<file path="config.mk">
export PLATFORM = asap7
export DESIGN_NAME = uart_status_reporter
export DESIGN_NICKNAME = d
export VERILOG_FILES = /design/src/rtl/uart_status_reporter.sv
export SDC_FILE = /design/constraint.sdc
export NUM_CORES = 1
export LEC_CHECK = 0
export BUFFER_PORTS_ARGS = -buffer_cell BUFx3_ASAP7_75t_R
export CORE_ASPECT_RATIO = 0.7
export CORE_MARGIN = 1
export CORE_UTILIZATION = 32
export CORNER = WC
export CTS_CLUSTER_DIAMETER = 20
export CTS_CLUSTER_SIZE = 12
export DETAILED_ROUTE_END_ITERATION = 10
export GPL_TIMING_DRIVEN = 0
export REMOVE_ABC_BUFFERS = 1
export SLEW_MARGIN = 30
export SYNTH_ARGS = -nofsm -noshare
export SYNTH_HDL_FRONTEND = slang
export SYNTH_SLANG_ARGS = --single-unit
</file>
<file path="constraint.sdc">
# times in ps, capacitances in fF
create_clock -name clk -period 1410 [get_ports clk]
set_input_delay 141 -clock clk [delete_from_list [all_inputs] [get_ports clk]]
set_output_delay 141 -clock clk [all_outputs]
set_load 2 [all_outputs]
</file>
<file path="src/rtl/uart_status_reporter.sv">
// Snapshots the five synth parameters on request and streams them out as ASCII
// command records (header letter + 8 uppercase hex digits), optionally ending in CR LF.
module uart_status_reporter #(
    parameter bit SEND_CRLF   = 1'b1,
    parameter bit AUTO_REPORT = 1'b0
) (
    input  logic        clk,
    input  logic        reset_n,
    input  logic        report_req,
    input  logic        update_tick,
    input  logic [31:0] phase_inc,
    input  logic [15:0] amplitude,
    input  logic [1:0]  wave_select,
    input  logic [31:0] mod_phase_inc,
    input  logic [15:0] mod_depth,
    output logic [7:0]  tx_data,
    output logic        tx_valid,
    input  logic        tx_ready,
    output logic        busy,
    output logic        report_done
);

    localparam logic [2:0] ST_IDLE = 3'd0;
    localparam logic [2:0] ST_HDR  = 3'd1;
    localparam logic [2:0] ST_HEX  = 3'd2;
    localparam logic [2:0] ST_CR   = 3'd3;
    localparam logic [2:0] ST_LF   = 3'd4;

    localparam logic [2:0] LAST_REC = 3'd4;
    localparam logic [2:0] LAST_NIB = 3'd7;

    logic [2:0]  state_q, state_d;
    logic [2:0]  rec_idx_q, rec_idx_d;
    logic [2:0]  nib_idx_q, nib_idx_d;
    logic [7:0]  tx_data_q, tx_data_d;
    logic        tx_valid_q, tx_valid_d;
    logic        busy_q, busy_d;
    logic        done_q, done_d;
    logic        pending_q, pending_d;

    logic [31:0] snap_f_q, snap_f_d;
    logic [15:0] snap_a_q, snap_a_d;
    logic [1:0]  snap_w_q, snap_w_d;
    logic [31:0] snap_m_q, snap_m_d;
    logic [15:0] snap_d_q, snap_d_d;

    logic        request;
    logic        handshake;
    logic [31:0] cur_word;
    logic [2:0]  next_nib;
    logic [2:0]  next_rec;

    function automatic logic [7:0] hex_ascii(input logic [3:0] nib);
        if (nib < 4'd10) begin
            hex_ascii = 8'h30 + {4'h0, nib};
        end else begin
            hex_ascii = 8'h37 + {4'h0, nib};
        end
    endfunction

    function automatic logic [7:0] header_ascii(input logic [2:0] rec);
        case (rec)
            3'd0:    header_ascii = 8'h46;
            3'd1:    header_ascii = 8'h41;
            3'd2:    header_ascii = 8'h57;
            3'd3:    header_ascii = 8'h4D;
            default: header_ascii = 8'h44;
        endcase
    endfunction

    function automatic logic [3:0] nibble_of(input logic [31:0] word, input logic [2:0] idx);
        logic [4:0] base;
        base      = {LAST_NIB - idx, 2'b00};
        nibble_of = word[base +: 4];
    endfunction

    assign request   = report_req | (AUTO_REPORT & update_tick);
    assign handshake = tx_valid_q & tx_ready;
    assign next_nib  = nib_idx_q + 3'd1;
    assign next_rec  = rec_idx_q + 3'd1;

    // Padding lines the fields up where the command parser extracts them,
    // so a read-back record can be replayed verbatim.
    always_comb begin
        cur_word = 32'h0;
        case (rec_idx_q)
            3'd0:    cur_word = snap_f_q;
            3'd1:    cur_word = {12'h000, snap_a_q, 4'h0};
            3'd2:    cur_word = {24'h000000, 2'b00, snap_w_q, 4'h0};
            3'd3:    cur_word = snap_m_q;
            default: cur_word = {12'h000, snap_d_q, 4'h0};
        endcase
    end

    always_comb begin
        state_d    = state_q;
        rec_idx_d  = rec_idx_q;
        nib_idx_d  = nib_idx_q;
        tx_data_d  = tx_data_q;
        tx_valid_d = tx_valid_q;
        busy_d     = busy_q;
        done_d     = 1'b0;
        pending_d  = pending_q;
        snap_f_d   = snap_f_q;
        snap_a_d   = snap_a_q;
        snap_w_d   = snap_w_q;
        snap_m_d   = snap_m_q;
        snap_d_d   = snap_d_q;

        // busy_q is still high on the final-handshake edge, so a request there queues.
        if (busy_q && request) begin
            pending_d = 1'b1;
        end

        case (state_q)
            ST_IDLE: begin
                if (request || pending_q) begin
                    snap_f_d   = phase_inc;
                    snap_a_d   = amplitude;
                    snap_w_d   = wave_select;
                    snap_m_d   = mod_phase_inc;
                    snap_d_d   = mod_depth;
                    pending_d  = 1'b0;
                    state_d    = ST_HDR;
                    rec_idx_d  = 3'd0;
                    nib_idx_d  = 3'd0;
                    tx_data_d  = header_ascii(3'd0);
                    tx_valid_d = 1'b1;
                    busy_d     = 1'b1;
                end
            end
            ST_HDR: begin
                if (handshake) begin
                    state_d   = ST_HEX;
                    nib_idx_d = 3'd0;
                    tx_data_d = hex_ascii(nibble_of(cur_word, 3'd0));
                end
            end
            ST_HEX: begin
                if (handshake) begin
                    if (nib_idx_q != LAST_NIB) begin
                        nib_idx_d = next_nib;
                        tx_data_d = hex_ascii(nibble_of(cur_word, next_nib));
                    end else if (rec_idx_q != LAST_REC) begin
                        state_d   = ST_HDR;
                        rec_idx_d = next_rec;
                        tx_data_d = header_ascii(next_rec);
                    end else if (SEND_CRLF) begin
                        state_d   = ST_CR;
                        tx_data_d = 8'h0D;
                    end else begin
                        state_d    = ST_IDLE;
                        tx_valid_d = 1'b0;
                        busy_d     = 1'b0;
                        done_d     = 1'b1;
                    end
                end
            end
            ST_CR: begin
                if (handshake) begin
                    state_d   = ST_LF;
                    tx_data_d = 8'h0A;
                end
            end
            ST_LF: begin
                if (handshake) begin
                    state_d    = ST_IDLE;
                    tx_valid_d = 1'b0;
                    busy_d     = 1'b0;
                    done_d     = 1'b1;
                end
            end
            default: begin
                state_d    = ST_IDLE;
                tx_valid_d = 1'b0;
                busy_d     = 1'b0;
            end
        endcase
    end

    always_ff @(posedge clk or negedge reset_n) begin
        if (!reset_n) begin
            state_q    <= ST_IDLE;
            rec_idx_q  <= 3'd0;
            nib_idx_q  <= 3'd0;
            tx_data_q  <= 8'h00;
            tx_valid_q <= 1'b0;
            busy_q     <= 1'b0;
            done_q     <= 1'b0;
            pending_q  <= 1'b0;
            snap_f_q   <= 32'h0;
            snap_a_q   <= 16'h0;
            snap_w_q   <= 2'b00;
            snap_m_q   <= 32'h0;
            snap_d_q   <= 16'h0;
        end else begin
            state_q    <= state_d;
            rec_idx_q  <= rec_idx_d;
            nib_idx_q  <= nib_idx_d;
            tx_data_q  <= tx_data_d;
            tx_valid_q <= tx_valid_d;
            busy_q     <= busy_d;
            done_q     <= done_d;
            pending_q  <= pending_d;
            snap_f_q   <= snap_f_d;
            snap_a_q   <= snap_a_d;
            snap_w_q   <= snap_w_d;
            snap_m_q   <= snap_m_d;
            snap_d_q   <= snap_d_d;
        end
    end

    assign tx_data     = tx_data_q;
    assign tx_valid    = tx_valid_q;
    assign busy        = busy_q;
    assign report_done = done_q;

endmodule

</file>
==> impl_results.rst, run 1 <==
.. list-table::
   :header-rows: 1

   * - Metric
     - Value
   * - Outcome
     - complete, no violations
   * - Initial core utilization
     - 32.5%
   * - DP HPWL
     - 1720 um
   * - Startpoint types
     - register
   * - Max-Slew Margin vs Limit
     - 36.8%
   * - Routed wire length
     - 2250 um
   * - Post-Layout Cell Count
     - 982
   * - Largest fanout on the critical path
     - 31
   * - Maximum count of clock buffers along a single path
     - 2
   * - Max IR drop VDD
     - 0.692 mV
   * - Initial DRC Count
     - 249
   * - Inserted Clock Buffers
     - 17
   * - Post-Syn Instances
     - 632
   * - Register-to-register path setup slack
     - 749 ps
   * - Post-synthesis cell area
     - 92.6 um^2
   * - Number of instances in the placed design
     - 950
   * - Highest clock rate
     - 1510 MHz
   * - Maximum level of the CTS H-tree
     - 4
   * - Total negative slack for setup checks
     - 0 ps
   * - Largest net degree at the start of global routing
     - 49
   * - Dominant register cell in the synthesized netlist
     - DFFASRHQNx1_ASAP7_75t_R
   * - Core Region
     - 285 um^2
   * - Unrepaired setup endpoints after global routing
     - no
   * - Critical register-to-register path startpoint
     - rec_idx_q[2]
   * - Cell type with the largest total area after synthesis
     - DFFASRHQNx1_ASAP7_75t_R
   * - Average vias per placed instance
     - 7.07
   * - Post-synthesis sequential area ratio
     - 47.9%
   * - Tcrit/Tclk final
     - 46.9%
   * - P_leak
     - 1520 nW
   * - Number of maximum-capacitance violations
     - 0
   * - Final critical delay including setup and external delays
     - 661 ps
   * - Number of antenna-violating nets in the routed design
     - 0
   * - Worst Max-Slew Pin Slew
     - 202 ps
   * - Number of antenna cells inserted
     - 0
   * - Reg-to-reg endpoint
     - tx_data[0]
   * - Post-route DRC
     - 0
   * - Die span in x
     - 22.3 um
   * - Most common library cells after synthesis
     - AO21x1_ASAP7_75t_R (117), DFFASRHQNx1_ASAP7_75t_R (117), NOR2x1_ASAP7_75t_R (107)
   * - Clock Sinks
     - 117
   * - Total count of hold-check failures in the final report
     - 0
   * - Ranking of synthesized cells by area
     - DFFASRHQNx1_ASAP7_75t_R (48%), AO21x1_ASAP7_75t_R (11%), NOR2x1_ASAP7_75t_R (10%)
   * - Post-synth top area share
     - 47.9%
   * - Number of placement rows
     - 52
   * - Setup CP Type
     - reg -> reg
   * - Worst endpoint data arrival time
     - 751 ps
   * - Power density over cell area
     - 1370 nW/um^2
   * - Clock transition time at the flip-flop clock pins of the worst setup and hold paths
     - 23 ps
   * - Relative area change from synthesis to final layout
     - 26.1%
   * - Overall routing resource usage
     - 7.54%
   * - Insertion delay to the later sink of the worst-skew pair
     - 126 ps
   * - Post-synthesis cell type count
     - 39
   * - Yosys warning total
     - 1
   * - Height of the chip
     - 16.2 um
   * - Count of port buffers added during placement
     - 111
   * - Max-slew violation total from the final report
     - 0
   * - Type of the worst min-delay path
     - in -> async
   * - Global placement routability congestion
     - 0.547
   * - Post-CTS Hold Fix Bufs
     - 0
   * - Power after layout
     - 0.000161 W
   * - Vias
     - 6943
   * - WL per Instance
     - 2.29 um
   * - Number of post-CTS setup repair buffers
     - 0
   * - Required time of the critical path
     - 1500 ps
   * - Critical path endpoint category
     - register
   * - Net count of the finished layout
     - 968
   * - Initial DRT Pass Iterations
     - 3
   * - Global-route congestion overflow total
     - 0
   * - Cells on worst reg2reg path
     - 10
   * - Fraction of registers with async set/reset
     - 100%
   * - First-pass GRT wire length
     - 3420 um
   * - Mapped Avg Cell Area
     - 0.147 um^2
   * - Final-report setup violation count
     - 0
   * - Setup clock skew after layout
     - 9.82 ps
   * - Vias in the first global route
     - 6169
   * - Count of state elements after synthesis
     - 117
   * - Count of pins on the block boundary
     - 114
   * - Clock tree from TritonCTS
     - done
   * - Share of cells above drive strength 1
     - 32.8%
   * - Area of the die
     - 363 um^2
   * - Number of gates given a new drive strength after cts
     - 0
   * - Clock Root Buffer
     - BUFx4_ASAP7_75t_R
==> sequential cells by signal, summed over array words and instances, names as in the netlist <==
register,cells
busy,1
nib_idx_q,3
pending_q,1
rec_idx_q,3
report_done,1
snap_a_q,16
snap_d_q,16
snap_f_q,32
snap_m_q,32
snap_w_q,2
state_q,3
tx_data,7
==> metal layers <==
layer | up-vias | track usage (%) | routed length (um)
M7 | - | 0 | 0
M6 | 0 | 0 | 0
M5 | 0 | 1.66 | 63
M4 | 61 | 2.93 | 226
M3 | 393 | 12.6 | 934
M2 | 3942 | 20.1 | 1020
M1 | 2547 | - | -
==> layout by cell type, fill, tap and decap left out, drive strengths merged, types with 3 or more instances in the layout <==
master / instances
AOI21: 5
NAND2: 23
OA222: 5
OA211: 18
NOR2: 107
OR4: 8
OR3: 30
AO32: 3
OAI21: 7
AOI22: 5
TIEHI: 117
AND2: 24
NAND3: 3
AND3: 13
OR2: 9
OA22: 13
AO21: 117
BUF: 163
INV: 38
OA31: 4
AND4: 6
XNOR2: 3
OA21: 29
DFFASRHQN: 117
==> report_power, final <==
part / switching (W) / leakage, nW / internal [W]
Clock: 0.0000363 / 101 / 0.0000495
Combinational: 0.00000446 / 1070 / 0.00000467
Sequential: 0 / 349 / 0.0000641
Total: 0.0000408 / 1520 / 0.000118
==> final cells by class <==
cell class | count | area [um^2]
multi-input combinational | 442 | 43.4
tie | 118 | 5.16
fill | 1471 | 168
timing repair buffer | 143 | 14.6
clock buffer | 20 | 3.95
clock inverter | 12 | 1.15
tap | 104 | 3.03
inverter | 26 | 1.18
sequential | 117 | 44.4
==> stage by stage <==
stage               cell area (um^2)  util [%]  setup WS (ps)  hold WS [ps]
floorplan                       94.1         -            230          80.2
global placement                 107      37.5           25.3          86.4
detailed placement               112      39.2            759          86.1
CTS                              117      41.0            753          18.8
global route                     117      41.0            728          12.4
finish                           117      41.0            749          18.5
==> kinds of logic (layout without fill, tap and decap cells) <==
logic type                 after synthesis  in the layout  share of synthesized area, %
AOI/OAI and AO/OA                      213            213                          24.3
xor gates and xnor gates                 4              4                         0.692
adders and majority gates                1              1                         0.142
buffers and inverters                   71            201                          5.15
DFF                                    117            117                          47.9
other                                    2            118                        0.0944
and+or+nand+nor                        224            224                          21.8
==> how the worst max path moves through the flow <==
stage,cells after the start,endpoint,slack (ps),from
after CTS,10,tx_data[0],753,rec_idx_q[2]
after floorplan,7,tx_data[0],230,state_q[2]
after global routing,10,tx_data[0],728,rec_idx_q[2]
after global placement,7,tx_data[0],25,state_q[2]
final,10,tx_data[0],749,rec_idx_q[2]
after detailed placement,10,tx_data[0],759,rec_idx_q[2]
==> critical path: stages (launching register included) <==
cell                     delay [ps]
DFFASRHQNx1_ASAP7_75t_R         134
BUFx6f_ASAP7_75t_R               52
BUFx4f_ASAP7_75t_R               36
INVx3_ASAP7_75t_R                49
OR3x1_ASAP7_75t_R                58
OA211x2_ASAP7_75t_R              56
OR4x1_ASAP7_75t_R                71
OA21x2_ASAP7_75t_R               49
AOI21x1_ASAP7_75t_R              41
OR3x1_ASAP7_75t_R                35
AND3x2_ASAP7_75t_R               38
No activity file was read; power rests on OpenSTA's default activity.
==> run 2, diff against run 1 <==
--- a/config.mk
+++ b/config.mk
@@ -5,6 +5,7 @@
 export SDC_FILE = /design/constraint.sdc
 export NUM_CORES = 1
 export LEC_CHECK = 0
+export ABC_AREA = 1
 export BUFFER_PORTS_ARGS = -buffer_cell BUFx3_ASAP7_75t_R
 export CORE_ASPECT_RATIO = 0.7
 export CORE_MARGIN = 1
==> constraint.sdc (replaced) <==
# times in ps, capacitances in fF
create_clock -name clk -period 650 [get_ports clk]
set_input_delay 65 -clock clk [delete_from_list [all_inputs] [get_ports clk]]
set_output_delay 65 -clock clk [all_outputs]
set_load 2 [all_outputs]
==> run 2 against run 1 <==
First-iteration DRC count decreased by 15%. Cell count increased by 32%. Power increased to 6.5 times the previous value. Die area increased by 5.1%. Clock power increased by 110%. Largest power group is now combinational logic.
==> impl_results.rst, run 2 <==
.. list-table::
   :header-rows: 1

   * - Metric
     - Value
   * - Max-Slew Margin vs Limit
     - 53.8% (was 36.8%)
   * - Critical register-to-register path startpoint
     - rec_idx_q[2] (unchanged)
   * - CP peak stage delay
     - 102 ps (was 134 ps)
   * - Vias
     - 7929 (was 6943)
   * - Post-synthesis cell area
     - 98.0 um^2 (was 92.6 um^2)
   * - Number of maximum-capacitance violations
     - 0 (unchanged)
   * - Final-report setup violation count
     - 0 (unchanged)
   * - Power after layout
     - 0.00104 W (was 0.000161 W)
   * - Worst Setup SP
     - rec_idx_q[2] (unchanged)
   * - CP most frequent cell
     - BUFx6f_ASAP7_75t_R (was OR3x1_ASAP7_75t_R)
   * - Startpoint types
     - register (unchanged)
   * - Setup CP Type
     - reg -> reg (unchanged)
   * - Worst Max-Slew Pin Slew
     - 148 ps (was 202 ps)
   * - Insertion delay to the later sink of the worst-skew pair
     - 126 ps (about the same)
   * - Post-synthesis cell type count
     - 36 (was 39)
   * - Initial DRT Pass Iterations
     - 4 (was 3)
   * - Worst endpoint data arrival time
     - 722 ps (was 751 ps)
   * - Worst hold-check slack
     - 18.4 ps (was 18.5 ps)
   * - P_leak
     - 1480 nW (was 1520 nW)
   * - Highest clock rate
     - 1590 MHz (was 1510 MHz)
   * - Most frequent standard cell in the layout excluding fill and tap cells
     - BUFx2_ASAP7_75t_R
   * - Cell Chain, Critical Path
     - BUFx6f, BUFx3, BUFx4f, BUFx6f, INVx11, NOR2x2, BUFx6f, NAND2x1, AND2x2, AO21x1, NOR2x1, XOR2x2, OA211x2, AOI21x1 (was BUFx6f, BUFx4f, INVx3, OR3x1, OA211x2, OR4x1, OA21x2, AOI21x1, OR3x1, AND3x2)
   * - Count of port buffers added during placement
     - 111 (unchanged)
   * - Max IR drop VDD
     - 2.55 mV (was 0.692 mV)
   * - Post-Syn Instances
     - 702 (was 632)
   * - Type of the worst min-delay path
     - in -> reg (was in -> async)
   * - Worst path slowest cell
     - DFFASRHQNx1_ASAP7_75t_R (unchanged)
   * - Dominant register cell in the synthesized netlist
     - DFFASRHQNx1_ASAP7_75t_R (unchanged)
   * - Count of state elements after synthesis
     - 117 (unchanged)
   * - Clock Sinks
     - 117 (unchanged)
   * - Max-slew violation total from the final report
     - 0 (unchanged)
   * - Initial DRC Count
     - 212 (was 249)
   * - WL per Instance
     - 1.85 um (was 2.29 um)
   * - Top library cells by usage in the layout, fill and taps aside
     - BUFx2_ASAP7_75t_R (208), NOR2x1_ASAP7_75t_R (136), BUFx3_ASAP7_75t_R (131) (was AO21x1_ASAP7_75t_R (117), DFFASRHQNx1_ASAP7_75t_R (117), TIEHIx1_ASAP7_75t_R (117))
   * - Count of pins on the block boundary
     - 114 (unchanged)
   * - Core Region
     - 298 um^2 (was 285 um^2)
   * - Final critical delay including setup and external delays
     - 629 ps (was 661 ps)
   * - Post-route standard cell area excluding fillers
     - 139 um^2 (was 117 um^2)
   * - Setup clock skew after layout
     - 7.38 ps (was 9.82 ps)
   * - Total count of hold-check failures in the final report
     - 0 (unchanged)
   * - Clock Root Buffer
     - BUFx4_ASAP7_75t_R (unchanged)
   * - Cell type with the largest total area after synthesis
     - DFFASRHQNx1_ASAP7_75t_R (unchanged)
   * - Routed wire length
     - 2390 um (was 2250 um)
   * - Vias in the first global route
     - 7354 (was 6169)
   * - Number of instances in the placed design
     - 1045 (was 950)
   * - Required time of the critical path
     - 743 ps (was 1500 ps)
   * - Maximum level of the CTS H-tree
     - 4 (unchanged)
   * - Number of placement rows
     - 53 (was 52)
   * - Global placement routability congestion
     - 0.540 (was 0.547)
   * - Core utilization of the finished layout
     - 46.7% (was 41.0%)
   * - Number of antenna-violating nets in the routed design
     - 0 (unchanged)
   * - Most common library cells after synthesis
     - NOR2x1_ASAP7_75t_R (137), DFFASRHQNx1_ASAP7_75t_R (117), AO21x1_ASAP7_75t_R (116) (was AO21x1_ASAP7_75t_R (117), DFFASRHQNx1_ASAP7_75t_R (117), NOR2x1_ASAP7_75t_R (107))
   * - Number of inserted filler cells in the final layout
     - 1547 (was 1471)
   * - Power density over cell area
     - 7440 nW/um^2 (was 1370 nW/um^2)
   * - Critical path endpoint category
     - register (unchanged)
   * - Most numerous cell in the Yosys netlist
     - NOR2x1_ASAP7_75t_R
   * - Initial core utilization
     - 32.8% (was 32.5%)
   * - Tcrit/Tclk final
     - 96.8% (was 46.9%)
   * - Post-Layout Cell Count
     - 1293 (was 982)
   * - Area of the die
     - 381 um^2 (was 363 um^2)
   * - Post-route DRC
     - 0 (unchanged)
   * - Mapped Avg Cell Area
     - 0.140 um^2 (was 0.147 um^2)
   * - Clock tree from TritonCTS
     - done (unchanged)
   * - Number of antenna cells inserted
     - 0 (unchanged)
   * - Average vias per placed instance
     - 6.13 (was 7.07)
   * - Overall routing resource usage
     - 7.85% (was 7.54%)
   * - Biggest registers after layout
     - snap_f_q x32, snap_m_q x32 (unchanged)
   * - Ranking of synthesized cells by area
     - DFFASRHQNx1_ASAP7_75t_R (45%), NOR2x1_ASAP7_75t_R (12%), AO21x1_ASAP7_75t_R (10%) (was DFFASRHQNx1_ASAP7_75t_R (48%), AO21x1_ASAP7_75t_R (11%), NOR2x1_ASAP7_75t_R (10%))
   * - Post-synth top area share
     - 45.3% (was 47.9%)
   * - Placed instance area
     - 118 um^2 (was 112 um^2)
   * - Global-route congestion overflow total
     - 0 (unchanged)
   * - Yosys warning total
     - 1 (unchanged)
   * - Die span in x
     - 22.9 um (was 22.3 um)
   * - Start point of the worst min-delay path
     - phase_inc[4]
   * - Outcome
     - complete, no violations (unchanged)
   * - Clock transition time at the flip-flop clock pins of the worst setup and hold paths
     - 24 ps (was 23 ps)
   * - First-pass GRT wire length
     - 3790 um (was 3420 um)
   * - Net count of the finished layout
     - 1277 (was 968)
   * - Relative area change from synthesis to final layout
     - 42.3% (was 26.1%)
   * - Largest fanout on the critical path
     - 9 (was 31)
   * - Unrepaired setup endpoints after global routing
     - no (unchanged)
   * - Fraction of registers with async set/reset
     - 100% (unchanged)
   * - Inserted Clock Buffers
     - 17 (unchanged)
   * - DP HPWL
     - 1750 um (was 1720 um)
   * - Share of cells above drive strength 1
     - 39.5% (was 32.8%)
   * - Height of the chip
     - 16.6 um (was 16.2 um)
   * - Post-synthesis sequential area ratio
     - 45.3% (was 47.9%)
   * - Maximum count of clock buffers along a single path
     - 2 (unchanged)
   * - Largest net degree at the start of global routing
     - 51 (was 49)
## run 2: cell types whose count changed in the layout (fill, tap and decap cells not counted), moves of 12 or more
cell,before,now
AOI21x1_ASAP7_75t_R,5,29
BUFx2_ASAP7_75t_R,0,208
BUFx3_ASAP7_75t_R,116,131
BUFx4f_ASAP7_75t_R,4,18
INVx1_ASAP7_75t_R,24,84
NAND2x1_ASAP7_75t_R,23,40
NOR2x1_ASAP7_75t_R,107,136
OA211x2_ASAP7_75t_R,18,2
OA22x2_ASAP7_75t_R,13,1
OAI21x1_ASAP7_75t_R,7,29
OR3x1_ASAP7_75t_R,30,10
## run 2: logic make-up after synthesis
group           share of synthesized area (%)
simple gates                             23.3
compound gates                           22.5
buf+inv                                  8.13
flops                                    45.3
xor+xnor                                0.655
other cells                            0.0893
## run 2: critical path: cells and delay by family, from the launching register on
family	cells	cell delay (ps)
flip-flops	1	102
XOR/XNOR	1	45
AND/OR/NAND/NOR	4	127
buffers and inverters	6	195
AO/OA/AOI/OAI	3	120
## run 2: layer usage
layer	vias up	GRT usage, %	wire length [um]
M7	-	0	0
M6	0	0	0
M5	0	2.16	71
M4	70	2.81	232
M3	418	13.5	1030
M2	4353	20.4	1060
M1	3088	-	-
## run 2: final cells by class
type | count | area [um^2] | area share, %
Clock inverter | 13 | 1.40 | 1.00
Clock buffer | 19 | 3.75 | 2.69
Sequential cell | 117 | 44.4 | 31.8
Inverter | 88 | 4.14 | 2.97
Tap cell | 106 | 3.09 | 2.22
Timing Repair Buffer | 374 | 31.8 | 22.8
Multi-Input combinational cell | 458 | 45.7 | 32.8
Tie cell | 118 | 5.16 | 3.70
## run 2: stage by stage
stage	TNS, ps	worst slack (ps)
2_1_floorplan	-83446	-1218
3_3_place_gp	-111930	-1619
3_5_place_dp	-638	-99.0
4_1_cts	0	1.01
5_1_grt	0	0.561
6_report	0	21.0
## run 2: repair_timing
action                                 in CTS  in global routing
cloned                                      0                  0
setup buffers                              10                  6
hold buffers                              200                  0
endpoints found under the hold margin     189                  0
pin swaps                                   0                  2
resized for setup                           0                  4
setup endpoints to repair                  10                 12
## run 2: worst paths after layout
kind	end	cells after the start	slack [ps]
min reg2reg	tx_data[4]	1	85
max reg2reg	tx_data[1]	14	21
min in group asynchronous	snap_f_q[28]	4	18
max	tx_data[1]	14	21
max in group asynchronous	snap_f_q[16]	4	554
min	snap_f_q[4]	4	18
## run 2: report_power, final
| part | total [W] | internal [W] | switching, W | leakage, nW |
|---|---|---|---|---|
| registers | 0.000342 | 0.000281 | 0.0000605 | 271 |
| clock network | 0.000182 | 0.000102 | 0.0000792 | 96.7 |
| logic | 0.000514 | 0.000252 | 0.000261 | 1110 |
==> run 3, diff against run 2 <==
--- a/config.mk
+++ b/config.mk
@@ -8,7 +8,7 @@
 export ABC_AREA = 1
 export BUFFER_PORTS_ARGS = -buffer_cell BUFx3_ASAP7_75t_R
 export CORE_ASPECT_RATIO = 0.7
-export CORE_MARGIN = 1
+export CORE_MARGIN = 1.2
 export CORE_UTILIZATION = 32
 export CORNER = WC
 export CTS_CLUSTER_DIAMETER = 20
==> run 3 against run 2 <==
Sequential power hardly changed. Routed wire length is 0.42% higher. Sequential cell count stayed put. Global-route usage is 0.21 points lower. Sequential share of layout area hardly changed. Critical endpoint is now tx_data[4]. Largest power group unchanged.
==> impl_results.rst, run 3 (synthesized netlist as in run 2, its figures left out) <==
.. list-table::
   :header-rows: 1

   * - Metric
     - Value
   * - Number of instances in the placed design
     - 1043 (was 1045)
   * - Critical path endpoint category
     - register (unchanged)
   * - Maximum level of the CTS H-tree
     - 4 (unchanged)
   * - Top delay family on crit path
     - simple AND/OR/NAND/NOR gates (was buffers and inverters)
   * - Final critical delay including setup and external delays
     - 617 ps (was 629 ps)
   * - Power density over cell area
     - 7530 nW/um^2 (was 7440 nW/um^2)
   * - Cell Chain, Critical Path
     - BUFx6f, BUFx2, NAND3x2, BUFx4f, INVx1, AOI22x1, NAND2x1, NAND2x1, NOR2x1, NOR2x1, NAND2x2, NAND2x2, AOI21x1, AOI22x1 (was BUFx6f, BUFx3, BUFx4f, BUFx6f, INVx11, NOR2x2, BUFx6f, NAND2x1, AND2x2, AO21x1, NOR2x1, XOR2x2, OA211x2, AOI21x1)
   * - Number of antenna cells inserted
     - 0 (unchanged)
   * - Highest clock rate
     - 1620 MHz (was 1590 MHz)
   * - Global placement routability congestion
     - 0.525 (was 0.540)
   * - Outcome
     - complete, no violations (unchanged)
   * - Relative area change from synthesis to final layout
     - 42.2% (was 42.3%)
   * - Cells on worst reg2reg path
     - 14 (unchanged)
   * - Post-route standard cell area excluding fillers
     - 139 um^2 (about the same)
   * - P_leak
     - 1460 nW (was 1480 nW)
   * - Largest fanout on the critical path
     - 6 (was 9)
   * - Critical register-to-register path startpoint
     - rec_idx_q[2] (unchanged)
   * - CP peak stage delay
     - 98 ps (was 102 ps)
   * - Number of gates on the worst path with buffers counted
     - 14 (unchanged)
   * - Worst path slowest cell
     - DFFASRHQNx1_ASAP7_75t_R (unchanged)
   * - Type of the worst min-delay path
     - in -> async (was in -> reg)
   * - First-pass GRT wire length
     - 3820 um (was 3790 um)
   * - Worst Setup SP
     - rec_idx_q[2] (unchanged)
   * - Post-placement worst setup slack
     - -67.4 ps (was -99.0 ps)
   * - Worst setup slack after layout
     - 32.7 ps (was 21.0 ps)
   * - Overall routing resource usage
     - 7.65% (was 7.85%)
   * - Number of antenna-violating nets in the routed design
     - 0 (unchanged)
   * - Post-route DRC
     - 0 (unchanged)
   * - Max-Slew Margin vs Limit
     - 55.3% (was 53.8%)
   * - Worst path bufs/invs
     - 4 (was 6)
   * - Vias in the first global route
     - 7600 (was 7354)
   * - Total count of hold-check failures in the final report
     - 0 (unchanged)
   * - Top library cells by usage in the layout, fill and taps aside
     - BUFx2_ASAP7_75t_R (214), NOR2x1_ASAP7_75t_R (136), BUFx3_ASAP7_75t_R (129) (was BUFx2_ASAP7_75t_R (208), NOR2x1_ASAP7_75t_R (136), BUFx3_ASAP7_75t_R (131))
   * - Max IR drop VDD
     - 2.72 mV (was 2.55 mV)
   * - Initial core utilization
     - 32.8% (unchanged)
   * - Count of pins on the block boundary
     - 114 (unchanged)
   * - Number of placement rows
     - 53 (unchanged)
   * - Most frequent standard cell in the layout excluding fill and tap cells
     - BUFx2_ASAP7_75t_R (unchanged)
   * - Worst Max-Slew Pin Slew
     - 143 ps (was 148 ps)
   * - Worst endpoint data arrival time
     - 704 ps (was 722 ps)
   * - Setup CP Type
     - reg -> reg (unchanged)
   * - Maximum count of clock buffers along a single path
     - 2 (unchanged)
   * - Unrepaired setup endpoints after global routing
     - no (unchanged)
   * - Number of maximum-capacitance violations
     - 0 (unchanged)
   * - Routed wire length
     - 2400 um (was 2390 um)
   * - Area of the die
     - 397 um^2 (was 381 um^2)
   * - DP HPWL
     - 1740 um (was 1750 um)
   * - Register-to-register path setup slack
     - 33 ps (was 21 ps)
   * - Initial DRC Count
     - 163 (was 212)
   * - Core Region
     - 298 um^2 (unchanged)
   * - Required time of the critical path
     - 736 ps (was 743 ps)
   * - Total negative slack for setup checks
     - 0 ps (unchanged)
   * - Global-route congestion overflow total
     - 0 (unchanged)
   * - Power after layout
     - 0.00105 W (was 0.00104 W)
   * - Clock Root Buffer
     - BUFx4_ASAP7_75t_R (unchanged)
   * - Clock transition time at the flip-flop clock pins of the worst setup and hold paths
     - 22 ps (was 24 ps)
   * - Tcrit/Tclk final
     - 95.0% (was 96.8%)
   * - WL per Instance
     - 1.86 um (was 1.85 um)
   * - Inserted Clock Buffers
     - 17 (unchanged)
   * - Startpoint types
     - register (unchanged)
   * - Post-Layout Cell Count
     - 1292 (was 1293)
   * - Vias
     - 7901 (was 7929)
   * - Average vias per placed instance
     - 6.12 (was 6.13)
   * - Initial DRT Pass Iterations
     - 4 (unchanged)
   * - Largest net degree at the start of global routing
     - 42 (was 51)
   * - Capture point of the worst path
     - tx_data[4] (was tx_data[1])
   * - Height of the chip
     - 17.0 um (was 16.6 um)
   * - Final-report setup violation count
     - 0 (unchanged)
   * - Count of port buffers added during placement
     - 111 (unchanged)
   * - Setup clock skew after layout
     - 7.51 ps (was 7.38 ps)
   * - Placed instance area
     - 118 um^2 (about the same)
   * - Reg-to-reg endpoint
     - tx_data[4] (was tx_data[1])
   * - Number of inserted filler cells in the final layout
     - 1467 (was 1547)
   * - Clock tree from TritonCTS
     - done (unchanged)
   * - Die span in x
     - 23.3 um (was 22.9 um)
   * - Share of cells above drive strength 1
     - 39.4% (was 39.5%)
   * - Insertion delay to the later sink of the worst-skew pair
     - 126 ps (about the same)
   * - Biggest registers after layout
     - snap_f_q x32, snap_m_q x32 (unchanged)
   * - Max-slew violation total from the final report
     - 0 (unchanged)
   * - Clock Sinks
     - 117 (unchanged)
   * - Net count of the finished layout
     - 1277 (unchanged)
## run 3: changes by cell type in the layout (fill, tap and decap cells not counted), sizes merged
cell	delta
BUF	+6
CKINVDC	-1
NOR3	+1
INV	-7
## run 3: area by class of cell
| class | count | area [um^2] | area share [%] |
|---|---|---|---|
| Clock inverter | 5 | 0.423 | 0.304 |
| Inverter | 88 | 4.14 | 2.97 |
| Timing Repair Buffer | 373 | 31.3 | 22.5 |
| Tie cell | 118 | 5.16 | 3.71 |
| Tap cell | 106 | 3.09 | 2.22 |
| Sequential cell | 117 | 44.4 | 31.8 |
| Multi-Input combinational cell | 459 | 46.0 | 33.0 |
| Clock buffer | 26 | 4.83 | 3.46 |
## run 3: how the worst min path moves through the flow
| stage | from | endpoint | cells after the start |
|---|---|---|---|
| after floorplan | reset_n | busy | 0 |
| after global placement | tx_data[2] | tx_data[2] | 1 |
| after detailed placement | reset_n | tx_data[3] | 1 |
| after CTS | reset_n | snap_f_q[28] | 4 |
| after global routing | reset_n | snap_f_q[28] | 4 |
| final | reset_n | snap_f_q[28] | 4 |
## run 3: repair_timing
item / CTS / global route
hold endpoints to repair: 138 / 0
pin swaps: 1 / 5
cloned: 1 / 0
hold buffers: 200 / 0
setup buffers: 14 / 4
setup endpoints to repair: 11 / 11
## run 3: report_power, final
| part | leakage (nW) | total, W | switching, W | internal [W] |
|---|---|---|---|---|
| clock | 104 | 0.000192 | 0.0000702 | 0.000121 |
| combinational | 1090 | 0.000514 | 0.000261 | 0.000252 |
| sequential | 271 | 0.000342 | 0.0000605 | 0.000281 |
## run 3: tightest hold or removal path, cell delays in order
cell,delay (ps)
BUFx2_ASAP7_75t_R,19
BUFx2_ASAP7_75t_R,24
BUFx8_ASAP7_75t_R,33
BUFx16f_ASAP7_75t_R,35
## run 3: layer usage
metal,vias to the layer above,routed length (um),track usage (%)
M1,3088,-,-
M2,4293,1050,19.9
M3,448,1030,13.4
M4,72,252,2.61
M5,0,64,1.77
M6,0,0,0
M7,-,0,0
## run 3: through the flow
stage	util (%)	hold WS, ps
2_1_floorplan	-	36.8
3_3_place_gp	37.6	84.5
3_5_place_dp	39.4	83.7
4_1_cts	46.6	13.1
5_1_grt	46.7	6.63
6_report	46.7	13.6
